**config.mk**
```make
export PLATFORM = ihp-sg13g2
export DESIGN_NAME = control_sequencer_flat
export DESIGN_NICKNAME = d
export VERILOG_FILES = /design/src/rtl/cpu_pkg.sv /design/src/rtl/control_sequencer_if.sv /design/src/rtl/cu_decode.sv /design/src/rtl/control_sequencer.sv /design/src/flat_wrapper.sv
export SDC_FILE = /design/constraint.sdc
export NUM_CORES = 1
export LEC_CHECK = 0
export BUFFER_PORTS_ARGS = -buffer_cell sg13g2_buf_1
export CAP_MARGIN = 0
export CORE_AREA = 18 18 81 84
export CTS_CLUSTER_DIAMETER = 100
export CTS_CLUSTER_SIZE = 4
export DETAILED_ROUTE_END_ITERATION = 8
export DIE_AREA = 0 0 99 102
export PLACE_DENSITY_LB_ADDON = 0.08
export SYNTH_ARGS = -nofsm -noshare
export SYNTH_HDL_FRONTEND = slang
export SYNTH_SLANG_ARGS = --single-unit
```
**constraint.sdc**
```tcl
create_clock -name Clock -period 1.2 [get_ports Clock]
set_input_delay 0.12 -clock Clock [delete_from_list [all_inputs] [get_ports Clock]]
set_output_delay 0.12 -clock Clock [all_outputs]
set_load 0.02 [all_outputs]
```
**src/rtl/cpu_pkg.sv**
```systemverilog
// Shared CPU control definitions: opcodes, ALU selects and sequencer states.
// Imported by the sequencer, its decoder and the datapath.
package cpu_pkg;

  localparam logic [3:0] OP_NOOP  = 4'h0;
  localparam logic [3:0] OP_STORE = 4'h1;
  localparam logic [3:0] OP_LOAD  = 4'h2;
  localparam logic [3:0] OP_ADD   = 4'h3;
  localparam logic [3:0] OP_SUB   = 4'h4;
  localparam logic [3:0] OP_HALT  = 4'h5;
  localparam logic [3:0] OP_AND   = 4'h6;
  localparam logic [3:0] OP_OR    = 4'h7;
  localparam logic [3:0] OP_XOR   = 4'h8;
  localparam logic [3:0] OP_NAND  = 4'h9;
  localparam logic [3:0] OP_SHL   = 4'hA;
  localparam logic [3:0] OP_SHR   = 4'hB;
  localparam logic [3:0] OP_JMP   = 4'hC;
  localparam logic [3:0] OP_BEQ   = 4'hD;
  localparam logic [3:0] OP_BNE   = 4'hE;

  localparam logic [3:0] ALU_ADD  = 4'd0;
  localparam logic [3:0] ALU_SUB  = 4'd1;
  localparam logic [3:0] ALU_AND  = 4'd2;
  localparam logic [3:0] ALU_OR   = 4'd3;
  localparam logic [3:0] ALU_XOR  = 4'd4;
  localparam logic [3:0] ALU_NAND = 4'd5;
  localparam logic [3:0] ALU_SHL  = 4'd6;
  localparam logic [3:0] ALU_SHR  = 4'd7;

  typedef enum logic [3:0] {
    S_INIT   = 4'h0,
    S_FETCH  = 4'h1,
    S_DECODE = 4'h2,
    S_LOAD_A = 4'h3,
    S_LOAD_B = 4'h4,
    S_STORE  = 4'h5,
    S_ALU    = 4'h6,
    S_BRANCH = 4'h7,
    S_JMP    = 4'h8,
    S_HALT   = 4'h9,
    S_NOOP   = 4'hA,
    S_TRAP   = 4'hB
  } state_e;

endpackage

```
**src/rtl/control_sequencer_if.sv**
```systemverilog
// Sequencer <-> datapath/memory bundle.
// master = control sequencer, slave = datapath side.
interface control_sequencer_if #(
  parameter int RAW = 4
);
  localparam int IW  = 4 + 3*RAW;
  localparam int DAW = 2*RAW;

  logic [IW-1:0]  IR;
  logic           I_RDY;
  logic           D_RDY;
  logic           ALU_Z;
  logic           PC_CLR;
  logic           PC_IC;
  logic           PC_LD;
  logic           PC_REL;
  logic [DAW-1:0] PC_VAL;
  logic           IR_LD;
  logic [DAW-1:0] D_ADDR;
  logic           D_RD;
  logic           D_WR;
  logic           RF_S;
  logic           RF_W_EN;
  logic [RAW-1:0] RF_A_ADDR;
  logic [RAW-1:0] RF_B_ADDR;
  logic [RAW-1:0] RF_W_ADDR;
  logic [3:0]     ALU_S;
  logic           HALTED;
  logic           TRAP;
  logic [3:0]     STATE;

  modport master (
    input  IR, I_RDY, D_RDY, ALU_Z,
    output PC_CLR, PC_IC, PC_LD, PC_REL,
    output PC_VAL, IR_LD, D_ADDR, D_RD,
    output D_WR, RF_S, RF_W_EN,
    output RF_A_ADDR, RF_B_ADDR, RF_W_ADDR,
    output ALU_S, HALTED, TRAP, STATE
  );

  modport slave (
    output IR, I_RDY, D_RDY, ALU_Z,
    input  PC_CLR, PC_IC, PC_LD, PC_REL,
    input  PC_VAL, IR_LD, D_ADDR, D_RD,
    input  D_WR, RF_S, RF_W_EN,
    input  RF_A_ADDR, RF_B_ADDR, RF_W_ADDR,
    input  ALU_S, HALTED, TRAP, STATE
  );

endinterface

```
**src/rtl/cu_decode.sv**
```systemverilog
// Opcode -> post-DECODE state and ALU function select.
// CU_BRANCH_EN enables JMP/BEQ/BNE; otherwise they trap.
module cu_decode
  import cpu_pkg::*;
(
  input  logic [3:0] op_i,
  output state_e     state_o,
  output logic [3:0] alu_s_o
);

  always_comb begin
    state_o = S_TRAP;
    alu_s_o = ALU_ADD;
    unique case (1'b1)
      (op_i == OP_NOOP):  state_o = S_NOOP;
      (op_i == OP_STORE): state_o = S_STORE;
      (op_i == OP_LOAD):  state_o = S_LOAD_A;
      (op_i == OP_HALT):  state_o = S_HALT;
      (op_i == OP_ADD):   state_o = S_ALU;
      (op_i == OP_SUB): begin
        state_o = S_ALU;
        alu_s_o = ALU_SUB;
      end
      (op_i == OP_AND): begin
        state_o = S_ALU;
        alu_s_o = ALU_AND;
      end
      (op_i == OP_OR): begin
        state_o = S_ALU;
        alu_s_o = ALU_OR;
      end
      (op_i == OP_XOR): begin
        state_o = S_ALU;
        alu_s_o = ALU_XOR;
      end
      (op_i == OP_NAND): begin
        state_o = S_ALU;
        alu_s_o = ALU_NAND;
      end
      (op_i == OP_SHL): begin
        state_o = S_ALU;
        alu_s_o = ALU_SHL;
      end
      (op_i == OP_SHR): begin
        state_o = S_ALU;
        alu_s_o = ALU_SHR;
      end
`ifdef CU_BRANCH_EN
      (op_i == OP_JMP):   state_o = S_JMP;
      (op_i == OP_BEQ),
      (op_i == OP_BNE):   state_o = S_BRANCH;
`endif
      default: ;
    endcase
  end

endmodule

```
**src/rtl/control_sequencer.sv**
```systemverilog
// Multicycle control sequencer for the 16-bit CPU datapath.
// Define CU_BRANCH_EN to build the JMP/BEQ/BNE states.
module control_sequencer
  import cpu_pkg::*;
#(
  parameter int RAW = 4
) (
  input logic                 Clock,
  input logic                 Reset,
  control_sequencer_if.master bus
);

  localparam int IW  = 4 + 3*RAW;
  localparam int DAW = 2*RAW;

  logic [3:0]     op;
  logic [RAW-1:0] fa, fb, fc;
  state_e         state_q, state_d, dec_state;
  logic [3:0]     dec_alu;

  assign op = bus.IR[IW-1 -: 4];
  assign fa = bus.IR[3*RAW-1 -: RAW];
  assign fb = bus.IR[2*RAW-1 -: RAW];
  assign fc = bus.IR[RAW-1:0];

  cu_decode u_dec (
    .op_i    (op),
    .state_o (dec_state),
    .alu_s_o (dec_alu)
  );

  always_comb begin
    state_d = state_q;
    unique case (state_q)
      S_INIT:   state_d = S_FETCH;
      S_FETCH:  if (bus.I_RDY) state_d = S_DECODE;
      S_DECODE: state_d = dec_state;
      S_LOAD_A: if (bus.D_RDY) state_d = S_LOAD_B;
      S_LOAD_B: state_d = S_FETCH;
      S_STORE:  if (bus.D_RDY) state_d = S_FETCH;
      S_ALU:    state_d = S_FETCH;
      S_NOOP:   state_d = S_FETCH;
`ifdef CU_BRANCH_EN
      S_BRANCH: state_d = S_FETCH;
      S_JMP:    state_d = S_FETCH;
`endif
      S_HALT:   state_d = S_HALT;
      S_TRAP:   state_d = S_TRAP;
      default:  state_d = S_INIT;
    endcase
  end

  always_ff @(posedge Clock) begin
    if (Reset) state_q <= S_INIT;
    else       state_q <= state_d;
  end

  logic       clr, ic, irld, drd, dwr, wen, rf_s;
  logic [3:0] alu_s;
`ifdef CU_BRANCH_EN
  logic           ld, rel;
  logic [DAW-1:0] pc_val;
`endif

  always_comb begin
    clr   = 1'b0;
    ic    = 1'b0;
    irld  = 1'b0;
    drd   = 1'b0;
    dwr   = 1'b0;
    wen   = 1'b0;
    rf_s  = 1'b0;
    alu_s = ALU_ADD;
`ifdef CU_BRANCH_EN
    ld     = 1'b0;
    rel    = 1'b0;
    pc_val = '0;
`endif
    unique case (state_q)
      S_INIT:   clr  = 1'b1;
      S_FETCH:  irld = bus.I_RDY;
      S_DECODE: ic   = 1'b1;
      S_LOAD_A: begin
        drd  = 1'b1;
        rf_s = 1'b1;
      end
      S_LOAD_B: begin
        rf_s = 1'b1;
        wen  = 1'b1;
      end
      S_STORE:  dwr = 1'b1;
      S_ALU: begin
        wen   = 1'b1;
        alu_s = dec_alu;
      end
`ifdef CU_BRANCH_EN
      // Offset is relative to the already-incremented PC.
      S_BRANCH: begin
        alu_s  = ALU_SUB;
        pc_val = {{(DAW-RAW){fc[RAW-1]}}, fc};
        rel    = (op == OP_BEQ) ? bus.ALU_Z : !bus.ALU_Z;
      end
      S_JMP: begin
        ld     = 1'b1;
        pc_val = {fb, fc};
      end
`endif
      default: ;
    endcase
  end

  assign bus.PC_CLR  = clr  & ~Reset;
  assign bus.PC_IC   = ic   & ~Reset;
  assign bus.IR_LD   = irld & ~Reset;
  assign bus.D_RD    = drd  & ~Reset;
  assign bus.D_WR    = dwr  & ~Reset;
  assign bus.RF_W_EN = wen  & ~Reset;
`ifdef CU_BRANCH_EN
  assign bus.PC_LD   = ld   & ~Reset;
  assign bus.PC_REL  = rel  & ~Reset;
  assign bus.PC_VAL  = pc_val;
`else
  logic unused_alu_z;
  assign unused_alu_z = bus.ALU_Z;
  assign bus.PC_LD    = 1'b0;
  assign bus.PC_REL   = 1'b0;
  assign bus.PC_VAL   = '0;
`endif

  assign bus.RF_S      = rf_s;
  assign bus.ALU_S     = alu_s;
  assign bus.RF_A_ADDR = fa;
  assign bus.RF_B_ADDR = fb;
  assign bus.RF_W_ADDR = fc;
  assign bus.D_ADDR    = (state_q == S_STORE) ? {fb, fc} : {fa, fb};
  assign bus.HALTED    = (state_q == S_HALT);
  assign bus.TRAP      = (state_q == S_TRAP);
  assign bus.STATE     = state_q;

endmodule

```
**src/flat_wrapper.sv**
```systemverilog
// flat-port wrapper written by rule: the top's interface ports become plain ports
module control_sequencer_flat import cpu_pkg::*;
#(
  parameter int RAW = 4
)
  (Clock, Reset, bus_IR, bus_I_RDY, bus_D_RDY, bus_ALU_Z, bus_PC_CLR, bus_PC_IC, bus_PC_LD, bus_PC_REL, bus_PC_VAL, bus_IR_LD, bus_D_ADDR, bus_D_RD, bus_D_WR, bus_RF_S, bus_RF_W_EN, bus_RF_A_ADDR, bus_RF_B_ADDR, bus_RF_W_ADDR, bus_ALU_S, bus_HALTED, bus_TRAP, bus_STATE);
  control_sequencer_if #(.RAW(RAW)) bus_i ();
  input logic Clock;
  input logic Reset;
  input wire logic [$bits(bus_i.IR)-1:0] bus_IR;
  input wire logic [$bits(bus_i.I_RDY)-1:0] bus_I_RDY;
  input wire logic [$bits(bus_i.D_RDY)-1:0] bus_D_RDY;
  input wire logic [$bits(bus_i.ALU_Z)-1:0] bus_ALU_Z;
  output wire logic [$bits(bus_i.PC_CLR)-1:0] bus_PC_CLR;
  output wire logic [$bits(bus_i.PC_IC)-1:0] bus_PC_IC;
  output wire logic [$bits(bus_i.PC_LD)-1:0] bus_PC_LD;
  output wire logic [$bits(bus_i.PC_REL)-1:0] bus_PC_REL;
  output wire logic [$bits(bus_i.PC_VAL)-1:0] bus_PC_VAL;
  output wire logic [$bits(bus_i.IR_LD)-1:0] bus_IR_LD;
  output wire logic [$bits(bus_i.D_ADDR)-1:0] bus_D_ADDR;
  output wire logic [$bits(bus_i.D_RD)-1:0] bus_D_RD;
  output wire logic [$bits(bus_i.D_WR)-1:0] bus_D_WR;
  output wire logic [$bits(bus_i.RF_S)-1:0] bus_RF_S;
  output wire logic [$bits(bus_i.RF_W_EN)-1:0] bus_RF_W_EN;
  output wire logic [$bits(bus_i.RF_A_ADDR)-1:0] bus_RF_A_ADDR;
  output wire logic [$bits(bus_i.RF_B_ADDR)-1:0] bus_RF_B_ADDR;
  output wire logic [$bits(bus_i.RF_W_ADDR)-1:0] bus_RF_W_ADDR;
  output wire logic [$bits(bus_i.ALU_S)-1:0] bus_ALU_S;
  output wire logic [$bits(bus_i.HALTED)-1:0] bus_HALTED;
  output wire logic [$bits(bus_i.TRAP)-1:0] bus_TRAP;
  output wire logic [$bits(bus_i.STATE)-1:0] bus_STATE;
  assign bus_i.IR = bus_IR;
  assign bus_i.I_RDY = bus_I_RDY;
  assign bus_i.D_RDY = bus_D_RDY;
  assign bus_i.ALU_Z = bus_ALU_Z;
  assign bus_PC_CLR = bus_i.PC_CLR;
  assign bus_PC_IC = bus_i.PC_IC;
  assign bus_PC_LD = bus_i.PC_LD;
  assign bus_PC_REL = bus_i.PC_REL;
  assign bus_PC_VAL = bus_i.PC_VAL;
  assign bus_IR_LD = bus_i.IR_LD;
  assign bus_D_ADDR = bus_i.D_ADDR;
  assign bus_D_RD = bus_i.D_RD;
  assign bus_D_WR = bus_i.D_WR;
  assign bus_RF_S = bus_i.RF_S;
  assign bus_RF_W_EN = bus_i.RF_W_EN;
  assign bus_RF_A_ADDR = bus_i.RF_A_ADDR;
  assign bus_RF_B_ADDR = bus_i.RF_B_ADDR;
  assign bus_RF_W_ADDR = bus_i.RF_W_ADDR;
  assign bus_ALU_S = bus_i.ALU_S;
  assign bus_HALTED = bus_i.HALTED;
  assign bus_TRAP = bus_i.TRAP;
  assign bus_STATE = bus_i.STATE;
  control_sequencer #(.RAW(RAW)) u_core (.Clock(Clock), .Reset(Reset), .bus(bus_i));
endmodule
```
---- Word level (Yosys, flattened, before mapping) ----
Cells that the tools add are included.
operators by class
  equality and inequality tests ........... 23
  multiplexer cells ....................... 15
  bitwise logic cells ..................... 7
  reduce and logical (&&, ||, !) cells .... 7
operators by type and width
  operator              count
  $eq A4 B3 Y1 const B  7
  $eq A4 B4 Y1 const B  7
  $pmux W4 S7           1
  $pmux W3 S7           1
  $pmux W4 S5           1
  $eq A4 B2 Y1 const B  4
  $mux W4               3
  $eq A4 B1 Y1 const B  2
  $logic_not A4 Y1      2
  $mux W8               1
  $reduce_or A8 Y1      1
  $mux W1               7
  $and A1 B1 Y1         6
  $ne A2 B2 Y1 const B  3
  $reduce_or A2 Y1      2
  $reduce_or A4 Y1      1
  $mux W3               1
  $reduce_and A3 Y1     1
  $not A1 Y1            1
word-level totals
  bits in registers ....................... 4
  input port bits ......................... 21
  output and inout port bits .............. 47
  word-level logic and storage cells ...... 53

---- Longest topological paths before layout ----
Gate-level depths: netlist of the first run.
  word-level depth ........................ 4
  mapped depth ............................ 7
  depth with buffers taken out ............ 5

---- Hierarchy ----
A second synthesis of the first run with hierarchy kept.
unflattened totals
  cells, all modules ...................... 110
  area, all modules ....................... 1,259.2 um2
by module, submodules not included
  module             instances  cells an instance  area each (um2)  seq. area each (um2)
  control_sequencer  1          90                 1,074.1          196.0
  cu_decode          1          20                 185.0            0.0

---- Worst setup path before layout of the first run ----
Ideal clock, no wire load.
  path kind ............................... flip-flop to flip-flop
  from .................................... reg u_core.state_q[1], in the netlist u_core.bus.STATE[1]
  to ...................................... reg u_core.state_q[1], in the netlist u_core.bus.STATE[1]
  setup time .............................. 0.138 ns
  arrival time ............................ 0.856 ns
  path slack .............................. 0.206 ns
  cell stages (with the launch flop) ...... 6
  path through ............................ dfrbpq_1 > mux2_1 > nor4_1 > a21o_2 > a21oi_1 > a221oi_1
between the ends
  word-level cells in the longest chain between the ends .. 3
  elaborated cells on any way between the ends .. 16
  classes of those cells .................. 12 x eq/ne; 1 x mux; 3 x reduce/logical
ends and longest elaborated chain
  what                                                        RTL line                 text
  from (decl)                                                 control_sequencer.sv:18  state_e state_q, state_d, dec_state;
  from (signal assigned)                                      control_sequencer.sv:55  else state_q <= state_d;
  $eq A4 B4 Y1, or another cell as far along                  control_sequencer.sv:34  unique case (state_q)
  $reduce_or A4 Y1 (no line) or $ne A2 B2 Y1 (tied branches)  --
  $pmux W4 S7 or $reduce_and A3 Y1 (tied branches)            --
Parallel ways exist; a longest one is shown, timed or not.
A chain may end at the register's enable or synchronous reset.

---- Worst setup path after layout of the first run ----
  from .................................... reg u_core.state_q[1], in the netlist u_core.bus.STATE[1]
  to ...................................... out bus_D_ADDR[5]
between the ends
  word-level cells in the longest chain between the ends .. 2
ends and longest elaborated chain
  what          RTL line                  text
  $eq A4 B3 Y1  control_sequencer.sv:135  assign bus.D_ADDR = (state_q == S_STORE) ? {fb, fc} : {fa, fb};
  $mux W8       control_sequencer.sv:135
  to (decl)     flat_wrapper.sv:20        output wire logic [$bits(bus_i.D_ADDR)-1:0] bus_D_ADDR;
Every way passes these cells.

==> results.md, run 1 <==
* Status: finished clean
* Setup TNS at 0 ns
* Seq/Total Area, Yosys at 0.162
* Synth warn at 1
* Worst EP arrival at a little over 1 ns
* Pleak at roughly 150 nW
* Hold path depth at 5
* CP Max Fanout at 4
* Port bufs at 55
* Design Power at roughly 0.95 mW
* Layout Utilization at 0.411
* Post-route ant nets at 0
* Synth top area share at 0.162
* Final net count at approximately 190
* Total grt overflow at 0
* Vias in the first global route at between 700 and 800
* H-tree levels at 1
* CP Capture Type: output pin
* Die Y at just over 100 um
* Ant. Diodes at 0
* Critical path class: flop to output pin
* FF+latch count, synth at 4
* Clk_skew at roughly 0.0024 ns
* Inst Count DP at between 150 and 200
* Worst vdd ir at just over 2000 uV
* Detail Route Metal4 WL at 32 um
* Internal reg-to-reg setup slack at ~0.15 ns
* DP HPWL at ~3300 um
* Initial antenna violation count at 0
* PwrDens at 574 nW/um^2
* Number of DRC markers in iteration 0 at between 60 and 70
* Synthesized instance count at ~110
* Yosys cell types at 26
* Cts hold-fix bufs at 0
* Fill cells at between 200 and 300
* Fin crit period at between 1 and 1.5 ns
* Vias post-DR at slightly above 800
* Worst Path Required at roughly 1.1 ns
* Longest Clk Path Bufs at 2
* Largest net degree at the start of global routing at 9
* Core area at around 4000 um^2
* Die area at approximately 10000 um^2
* WL/cell at about 24 um
* Post-Syn Area at roughly 1200 um^2
* Count of final setup violators at 0
* R2R Path Start: u_core.bus.STATE[1]
* Mapped Avg Cell Area at between 10 and 15 um^2
* CTS tree: done
* R2R cell count at 6
* Avg Vias per Cell at approximately 5.0
* Num CTS Buffers at 3
* RePlAce Congestion at 0.509
* Ranking of synthesized cells by area: dfrbpq_1 (16%), buf_1 (15%), mux2_1 (13%)
* Worst skew pair latency at 0.13 ns
* Slowest stage delay, CP at approximately 0.20 ns
* Final hold slack at ~0.28 ns
* Chip width at around 99 um
* Worst-path cell chain: or2_1 > nor3_2 > buf_2 > mux2_1 > buf_8
* Worst r2r dst: u_core.bus.STATE[1]
* Max-fanout violation count at 0
* Global-route wire length before repair at 5430 um
* GRT Overall Usage at 0.0489
* Post-Layout Cell Count at 163
* Wirelength, routed at 3850 um
* Startpoint types: flop
* Slowest-stage cell, CP: dfrbpq_2
* Worst setup path end: bus_D_ADDR[5]
* DRT Metal2 WL at around 2300 um
* Max-slew violation count at 0
* Boundary pin count at 68
* Area grow syn2layout at 36.3%
* Row count at 17
* Drt pass-1 iters at 4
* Starting Density at 0.302
* Multi-input gate area at 726 um^2
* Worst min path class: input pin to flop
* Leading area contributor after synthesis: dfrbpq_1
* Share of post-route cells with drive strength above 1 at 0.117
* Clock Tree Root: buf_2
* Worst-path clk slew at around 0.030 ns
* Maxcap violations at 0
* Register Area at 200 um^2
* Clock Sinks at 4
* Fmax at between 800 and 900 MHz
* Crit. Startpoint: u_core.bus.STATE[1]
* Max reg flops at 4
* Fin crit share at 0.957
* Rel. slew slack at 0.935
* Metal3 Wirelength at between 1500 and 2000 um
* Most frequent cells in the layout: buf_1 (61), tielo (11), buf_2 (10)
* Post-route DRC at 0
* Commonest non-fill, non-tap cell in the layout: buf_1
* Worst-Margin Slew at between 0.15 and 0.2 ns
* Tapcells at 0
* Final Hold Viols at 0
==> layout make-up <==
type / count / area share
Multi-Input combinational cell: 65 / 0.440
Tie cell: 15 / 0.0660
Inverter: 6 / 0.0209
Clock buffer: 3 / 0.0165
Sequential cell: 4 / 0.121
Timing Repair Buffer: 70 / 0.336
==> synthesized netlist by cell type, drive strengths merged <==
library cell,n
nor2,4
a21oi,6
nor4,6
and3,2
a221oi,1
or2,1
a21o,1
a22oi,2
nand2,5
nand3,3
buf,29
tiehi,1
inv,6
xnor2,1
nor3,8
o21ai,5
or3,3
dfrbpq,4
nor2b,4
nand2b,4
mux2,9
tielo,1
==> what timing repair did <==
action | 4_1_cts | 5_1_grt
resized for setup | 1 | 12
pin swaps | 0 | 2
gates cloned | 0 | 0
setup buffers | 0 | 4
setup endpoints to repair | 4 | 9
==> through the flow <==
stage | instance area, um^2 | setup WS [ns]
after floorplan | 1300 | 0.206
after global placement | 1540 | 0.156
after detailed placement | 1540 | 0.135
after CTS | 1570 | 0.0321
after global routing | 1650 | -0.0306
final | 1650 | 0.0514
==> power by group <==
group          switching, mW  total (mW)  internal (mW)
sequential            0.0181       0.261          0.242
clock                 0.0322      0.0811         0.0487
combinational          0.378       0.605          0.227
total                  0.428       0.947          0.519
==> routing by layer <==
layer,vias up,track usage,share of wire
Metal1,446,-,-
Metal2,370,0.134,0.60
Metal3,4,0.0687,0.39
Metal4,0,0,0.0083
Metal5,-,0,0
==> worst max-delay path, delay by kind of cell (launching register included) <==
kind / cells / cell delay, ns
buf+inv: 2 / 0.23
flops: 1 / 0.20
mux: 1 / 0.19
simple gates: 2 / 0.27
==> worst min path at each step <==
stage / from / slack, ns / endpoint
2_1_floorplan: bus_IR[14] / 0.30 / u_core.bus.STATE[3]
3_3_place_gp: bus_IR[3] / 0.41 / bus_RF_W_ADDR[3]
3_5_place_dp: bus_IR[0] / 0.41 / bus_RF_W_ADDR[0]
4_1_cts: bus_D_RDY / 0.28 / u_core.bus.STATE[2]
5_1_grt: bus_D_RDY / 0.30 / u_core.bus.STATE[2]
6_report: bus_D_RDY / 0.28 / u_core.bus.STATE[2]
==> cell families (layout without fill, tap and decap cells) <==
kind of cell / after synthesis / count (layout) / synth area share
AO/OA/AOI/OAI: 15 / 15 / 0.124
buffers and inverters: 35 / 79 / 0.232
other: 2 / 15 / 0.0120
flip-flops: 4 / 4 / 0.162
XOR/XNOR: 1 / 1 / 0.0120
multiplexers: 9 / 9 / 0.135
AND/OR/NAND/NOR: 40 / 40 / 0.322
Note: power is estimated with default switching activity, not from simulation.
==> run 2: changes to the inputs <==
--- a/config.mk
+++ b/config.mk
@@ -7,11 +7,10 @@
 export LEC_CHECK = 0
 export BUFFER_PORTS_ARGS = -buffer_cell sg13g2_buf_1
 export CAP_MARGIN = 0
-export CORE_AREA = 18 18 81 84
+export CORE_UTILIZATION = 28
 export CTS_CLUSTER_DIAMETER = 100
 export CTS_CLUSTER_SIZE = 4
 export DETAILED_ROUTE_END_ITERATION = 8
-export DIE_AREA = 0 0 99 102
 export PLACE_DENSITY_LB_ADDON = 0.08
 export SYNTH_ARGS = -nofsm -noshare
 export SYNTH_HDL_FRONTEND = slang
==> run 2 against run 1 <==
Register-to-register slack improved by 0.06 ns. Non-clock buffer count fell by 3. Critical path depth did not move. Power fell by 1.5%. Core utilization fell by 3.1 points. Count of clock-buffer cells in the layout did not move. Worst setup slack improved by 0.023 ns. Maximum frequency rose by 2.1%. Critical endpoint is now bus_D_ADDR[3].
==> results.md, run 2 (same netlist as run 1, synthesis figures left out) <==
* Worst vdd ir at 2220 uV (was 2070 uV)
* Metal3 Wirelength at 1390 um (was 1510 um)
* Drt pass-1 iters at 4 (unchanged)
* Post-Layout Cell Count at 160 (was 163)
* Reg power frac at 0.291 (was 0.275)
* Global-route wire length before repair at 5400 um (was 5430 um)
* Setup TNS at 0 ns (unchanged)
* Vias in the first global route at 839 (was 791)
* Pint at 0.512 mW (was 0.519 mW)
* GRT Overall Usage at 0.0479 (was 0.0489)
* Max-slew violation count at 0 (unchanged)
* Final hold slack at 0.162 ns (was 0.284 ns)
* Chip width at 101 um (was 99 um)
* Inst Count DP at 156 (unchanged)
* Max reg flops at 4 (unchanged)
* Maxcap violations at 0 (unchanged)
* Status: finished clean (unchanged)
* Share of post-route cells with drive strength above 1 at 0.0938 (was 0.117)
* Fin crit period at 1.13 ns (was 1.15 ns)
* Avg Vias per Cell at 4.94 (was 5.03)
* Clk network pwr share at 0.084 (was 0.086)
* PwrDens at 584 nW/um^2 (was 574 nW/um^2)
* Worst EP arrival at 1.01 ns (was 1.03 ns)
* RePlAce Congestion at 0.493 (was 0.509)
* Setup Slack @ Placement at 0.0932 ns (was 0.135 ns)
* Worst Path Required at 1.08 ns (about the same)
* Cts hold-fix bufs at 0 (unchanged)
* Rel. slew slack at 0.937 (was 0.935)
* Sw frac at 0.451 (was 0.452)
* Row count at 17 (unchanged)
* Total grt overflow at 0 (unchanged)
* Worst-path clk slew at 0.03 ns (about the same)
* Tapcells at 0 (unchanged)
* Die Y at 101 um (was 102 um)
* Boundary pin count at 68 (unchanged)
* Final net count at 183 (was 186)
* Core area at 4190 um^2 (was 4010 um^2)
* Layout Utilization at 0.380 (was 0.411)
* Post-route DRC at 0 (unchanged)
* Port bufs at 55 (unchanged)
* H-tree levels at 1 (unchanged)
* Die area at 10100 um^2 (about the same)
* Largest net degree at the start of global routing at 9 (unchanged)
* Starting Density at 0.288 (was 0.302)
* WL/cell at 22.7 um (was 23.6 um)
* Clk_skew at 0.000171 ns (was 0.00237 ns)
* Commonest non-fill, non-tap cell in the layout: buf_1 (unchanged)
* Worst skew pair latency at 0.13 ns (about the same)
* Wirelength, routed at 3630 um (was 3850 um)
* Comb power frac at 0.625 (was 0.639)
* Number of DRC markers in iteration 0 at 36 (was 67)
* Count of final setup violators at 0 (unchanged)
* Net Sw Power at 0.420 mW (was 0.428 mW)
* Post-route ant nets at 0 (unchanged)
* CP Max Fanout at 7 (was 4)
* Ant. Diodes at 0 (unchanged)
* Longest Clk Path Bufs at 2 (unchanged)
* Critical path class: flop to output pin (unchanged)
* RSZ-0062 raised after global routing: false
* Worst min path class: input pin to flop (unchanged)
* Area grow syn2layout at 31.8% (was 36.3%)
* Startpoint types: flop (unchanged)
* Uppermost routed layer: Metal4 (unchanged)
* Clock Tree Root: buf_2 (unchanged)
* Pleak at 160 nW (was 151 nW)
* Initial antenna violation count at 0 (unchanged)
* Fmax at 889 MHz (was 871 MHz)
* DP HPWL at 3240 um (was 3340 um)
* CTS tree: done (unchanged)
* PnR worst setup slack at 0.0746 ns (was 0.0514 ns)
* Vias post-DR at 791 (was 820)
* Fin crit share at 0.938 (was 0.957)
* Detail Route Metal4 WL at 20 um (was 32 um)
* CP Capture Type: output pin (unchanged)
* Max-fanout violation count at 0 (unchanged)
* DRT Metal2 WL at 2210 um (was 2300 um)
* Final Hold Viols at 0 (unchanged)
* Most frequent cells in the layout: buf_1 (62), tielo (11), mux2_1 (9) (was buf_1 (61), tielo (11), buf_2 (10))
* Internal reg-to-reg setup slack at 0.21 ns (was 0.15 ns)
* Worst-Margin Slew at 0.159 ns (was 0.163 ns)
* Num CTS Buffers at 3 (unchanged)
* Clock Sinks at 4 (unchanged)
run 2: cell count changes in the layout (fill, tap and decap cells not counted), sizes merged:
cell  delta
buf      -3
run 2: worst paths after layout:
kind	depth (start not counted)	to	start
max	5	bus_D_ADDR[3]	u_core.bus.STATE[1]
min	2	u_core.bus.STATE[2]	Reset
max reg2reg	5	u_core.bus.STATE[1]	u_core.bus.STATE[1]
min reg2reg	4	u_core.bus.STATE[1]	u_core.bus.STATE[0]
run 2: power by group through the flow:
stage	logic, mW	registers [mW]	clock network, mW
after floorplan	0.391	0.292	0
after global placement	0.569	0.270	0
after detailed placement	0.568	0.270	0
after CTS	0.573	0.272	0.0805
after global routing	0.648	0.277	0.0854
final	0.582	0.271	0.0785
run 2: worst max-delay path, stage by stage, from the launching register on:
cell	delay, ns
dfrbpq_2	0.22
or2_1	0.13
nor3_2	0.10
buf_4	0.14
mux2_1	0.16
buf_1	0.11
run 2: cell type report:
class,instances,area [um^2]
timing repair buffer,67,501
inverter,6,34.5
sequential,4,200
clock buffer,3,27.2
tie,15,109
multi-input combinational,65,724
fill,314,2600
run 2: metrics by stage:
stage | cell area (um^2) | total power, mW
2_1_floorplan | 1300 | 0.682
3_3_place_gp | 1540 | 0.839
3_5_place_dp | 1540 | 0.838
4_1_cts | 1570 | 0.926
5_1_grt | 1590 | 1.01
6_report | 1590 | 0.932
run 2: layer usage:
layer | vias up | global-route usage
Metal1 | 436 | -
Metal2 | 350 | 0.142
Metal3 | 5 | 0.0604
Metal4 | 0 | 0
Metal5 | - | 0
run 2: timing repair:
action                     in CTS  in global routing
gates resized for setup         3                  4
setup buffers                   0                  1
setup endpoints to repair      10                 12
==> run 3: changes to the inputs <==
==> constraint.sdc (replaced) <==
create_clock -name Clock -period 1.4 [get_ports Clock]
set_input_delay 0.14 -clock Clock [delete_from_list [all_inputs] [get_ports Clock]]
set_output_delay 0.14 -clock Clock [all_outputs]
set_load 0.02 [all_outputs]
==> run 3 against run 2 <==
Critical path depth stayed put. Highest routed layer unchanged. Critical endpoint is now bus_D_ADDR[5]. Sequential power is 13% lower. Core utilization is 1.3 points lower. Largest cell class unchanged. Design area is 3.3% lower.
==> results.md, run 3 (same netlist as run 1, synthesis figures left out) <==
* Critical path class: flop to output pin (unchanged)
* CP Capture Type: output pin (unchanged)
* Maxcap violations at 0 (unchanged)
* Die area at 10100 um^2 (unchanged)
* Area grow syn2layout at 27.4% (was 31.8%)
* Clk_skew at 0.00114 ns (was 0.000171 ns)
* Post-route ant nets at 0 (unchanged)
* Vias in the first global route at 830 (was 839)
* Largest net degree at the start of global routing at 9 (unchanged)
* Fmax at approximately 800 MHz
* DP HPWL at 3120 um (was 3240 um)
* PnR worst setup slack at 0.147 ns (was 0.0746 ns)
* Clock Sinks at 4 (unchanged)
* Most used cell, CP: buf_1
* Tapcells at 0 (unchanged)
* Worst min path class: input pin to flop (unchanged)
* Startpoint types: flop (unchanged)
* Drt pass-1 iters at 4 (unchanged)
* Detail Route Metal4 WL at 4 um (was 20 um)
* Core area at 4190 um^2 (unchanged)
* Post-CTS setup buffer count at 0 (unchanged)
* Layout Utilization at 0.368 (was 0.380)
* Port bufs at 55 (unchanged)
* Setup TNS at 0 ns (unchanged)
* Worst EP arrival at 1.11 ns (was 1.01 ns)
* Initial antenna violation count at 0 (unchanged)
* Worst skew pair latency at 0.14 ns (was 0.13 ns)
* Design Power at 0.767 mW (was 0.932 mW)
* Total grt overflow at 0 (unchanged)
* DP Area at 1520 um^2 (was 1540 um^2)
* Slowest-stage cell, CP: dfrbpq_1 (was dfrbpq_2)
* PwrDens at 497 nW/um^2 (was 584 nW/um^2)
* Starting Density at 0.288 (unchanged)
* Count of final setup violators at 0 (unchanged)
* Delay-heaviest family, CP: buffers and inverters (unchanged)
* Die Y at 101 um (unchanged)
* Clock Tree Root: buf_2 (unchanged)
* Avg Vias per Cell at 4.96 (was 4.94)
* Fin crit share at 0.895
* WL/cell at 22.4 um (was 22.7 um)
* Wirelength, routed at 3500 um (was 3630 um)
* Worst vdd ir at 2090 uV (was 2220 uV)
* Rel. slew slack at 0.933 (was 0.937)
* CTS tree: done (unchanged)
* Worst-path clk slew at 0.03 ns (about the same)
* Commonest non-fill, non-tap cell in the layout: buf_1 (unchanged)
* Global-route wire length before repair at 5340 um (was 5400 um)
* Inst Count DP at 153 (was 156)
* Post-Layout Cell Count at 156 (was 160)
* Number of DRC markers in iteration 0 at 52 (was 36)
* Chip width at 101 um (unchanged)
* CP Max Fanout at 7 (unchanged)
* Metal3 Wirelength at 1400 um (was 1390 um)
* RSZ-0062 raised after global routing: false (unchanged)
* Status: finished clean (unchanged)
* RePlAce Congestion at 0.492 (was 0.493)
* CP Buf/Inv Count at 2 (unchanged)
* Worst Path Required at 1.26 ns (was 1.08 ns)
* Fill cells at 309 (was 314)
* Boundary pin count at 68 (unchanged)
* Setup Slack @ Placement at 0.284 ns (was 0.0932 ns)
* Longest Clk Path Bufs at 2 (unchanged)
* Pleak at 164 nW (was 160 nW)
* Share of post-route cells with drive strength above 1 at 0.0449 (was 0.0938)
* Cts hold-fix bufs at 0 (unchanged)
* Fin crit period at around 1.3 ns
* DRT Metal2 WL at 2100 um (was 2210 um)
* Post-CTS Resized at 0 (was 3)
* Post-route DRC at 0 (unchanged)
* Final Hold Viols at 0 (unchanged)
* Most frequent cells in the layout: buf_1 (63), tielo (11), mux2_1 (9) (was buf_1 (62), tielo (11), mux2_1 (9))
* Row count at 17 (unchanged)
* Max reg flops at 4 (unchanged)
* Final instance area at 1540 um^2 (was 1590 um^2)
* Final net count at 179 (was 183)
* GRT Overall Usage at 0.0480 (was 0.0479)
* Slowest stage delay, CP at 0.22 ns (about the same)
* H-tree levels at 1 (unchanged)
* Worst-Margin Slew at 0.168 ns (was 0.159 ns)
* Max-fanout violation count at 0 (unchanged)
* Ant. Diodes at 0 (unchanged)
* Num CTS Buffers at 3 (unchanged)
* Vias post-DR at 773 (was 791)
* Max-slew violation count at 0 (unchanged)
* Final hold slack at 0.292 ns (was 0.162 ns)
* Worst-path cell chain: or2_1 > nor3_2 > buf_1 > mux2_1 > buf_1 (was or2_1 > nor3_2 > buf_4 > mux2_1 > buf_1)
-- run 3: cell count changes in the layout (fill, tap and decap cells not counted), sizes merged --
cell  before  now
buf       70   66
-- run 3: cell type report --
class	count	area, um^2	share of cell area
Tie cell	15	109	0.0706
Sequential cell	4	196	0.127
Multi-Input combinational cell	65	719	0.466
Inverter	6	34.5	0.0224
Timing Repair Buffer	63	457	0.296
Clock buffer	3	27.2	0.0176
-- run 3: metal layers --
metal	GRT usage	up-vias	part of all wire
Metal5	0	-	0
Metal4	0	0	0.0011
Metal3	0.0672	2	0.40
Metal2	0.134	343	0.60
Metal1	-	428	-
-- run 3: path summary, 6_finish.rpt --
| check | from | endpoint | slack, ns | cells after the start |
|---|---|---|---|---|
| setup / recovery | u_core.bus.STATE[3] | bus_D_ADDR[5] | 0.15 | 5 |
| hold / removal | bus_D_RDY | u_core.bus.STATE[2] | 0.29 | 5 |
| setup reg to reg | u_core.bus.STATE[1] | u_core.bus.STATE[2] | 0.36 | 6 |
| hold reg to reg | u_core.bus.STATE[3] | u_core.bus.STATE[3] | 0.41 | 2 |
-- run 3: tightest hold or removal path, stage by stage --
cell     delay [ns]
buf_1          0.06
inv_1          0.04
nand2_1        0.04
o21ai_1        0.05
nor2b_1        0.07
-- run 3: where the power goes --
part | switching (mW) | internal (mW) | total, mW
Sequential | 0.0299 | 0.205 | 0.235
Combinational | 0.294 | 0.168 | 0.462
Clock | 0.0285 | 0.0417 | 0.0704
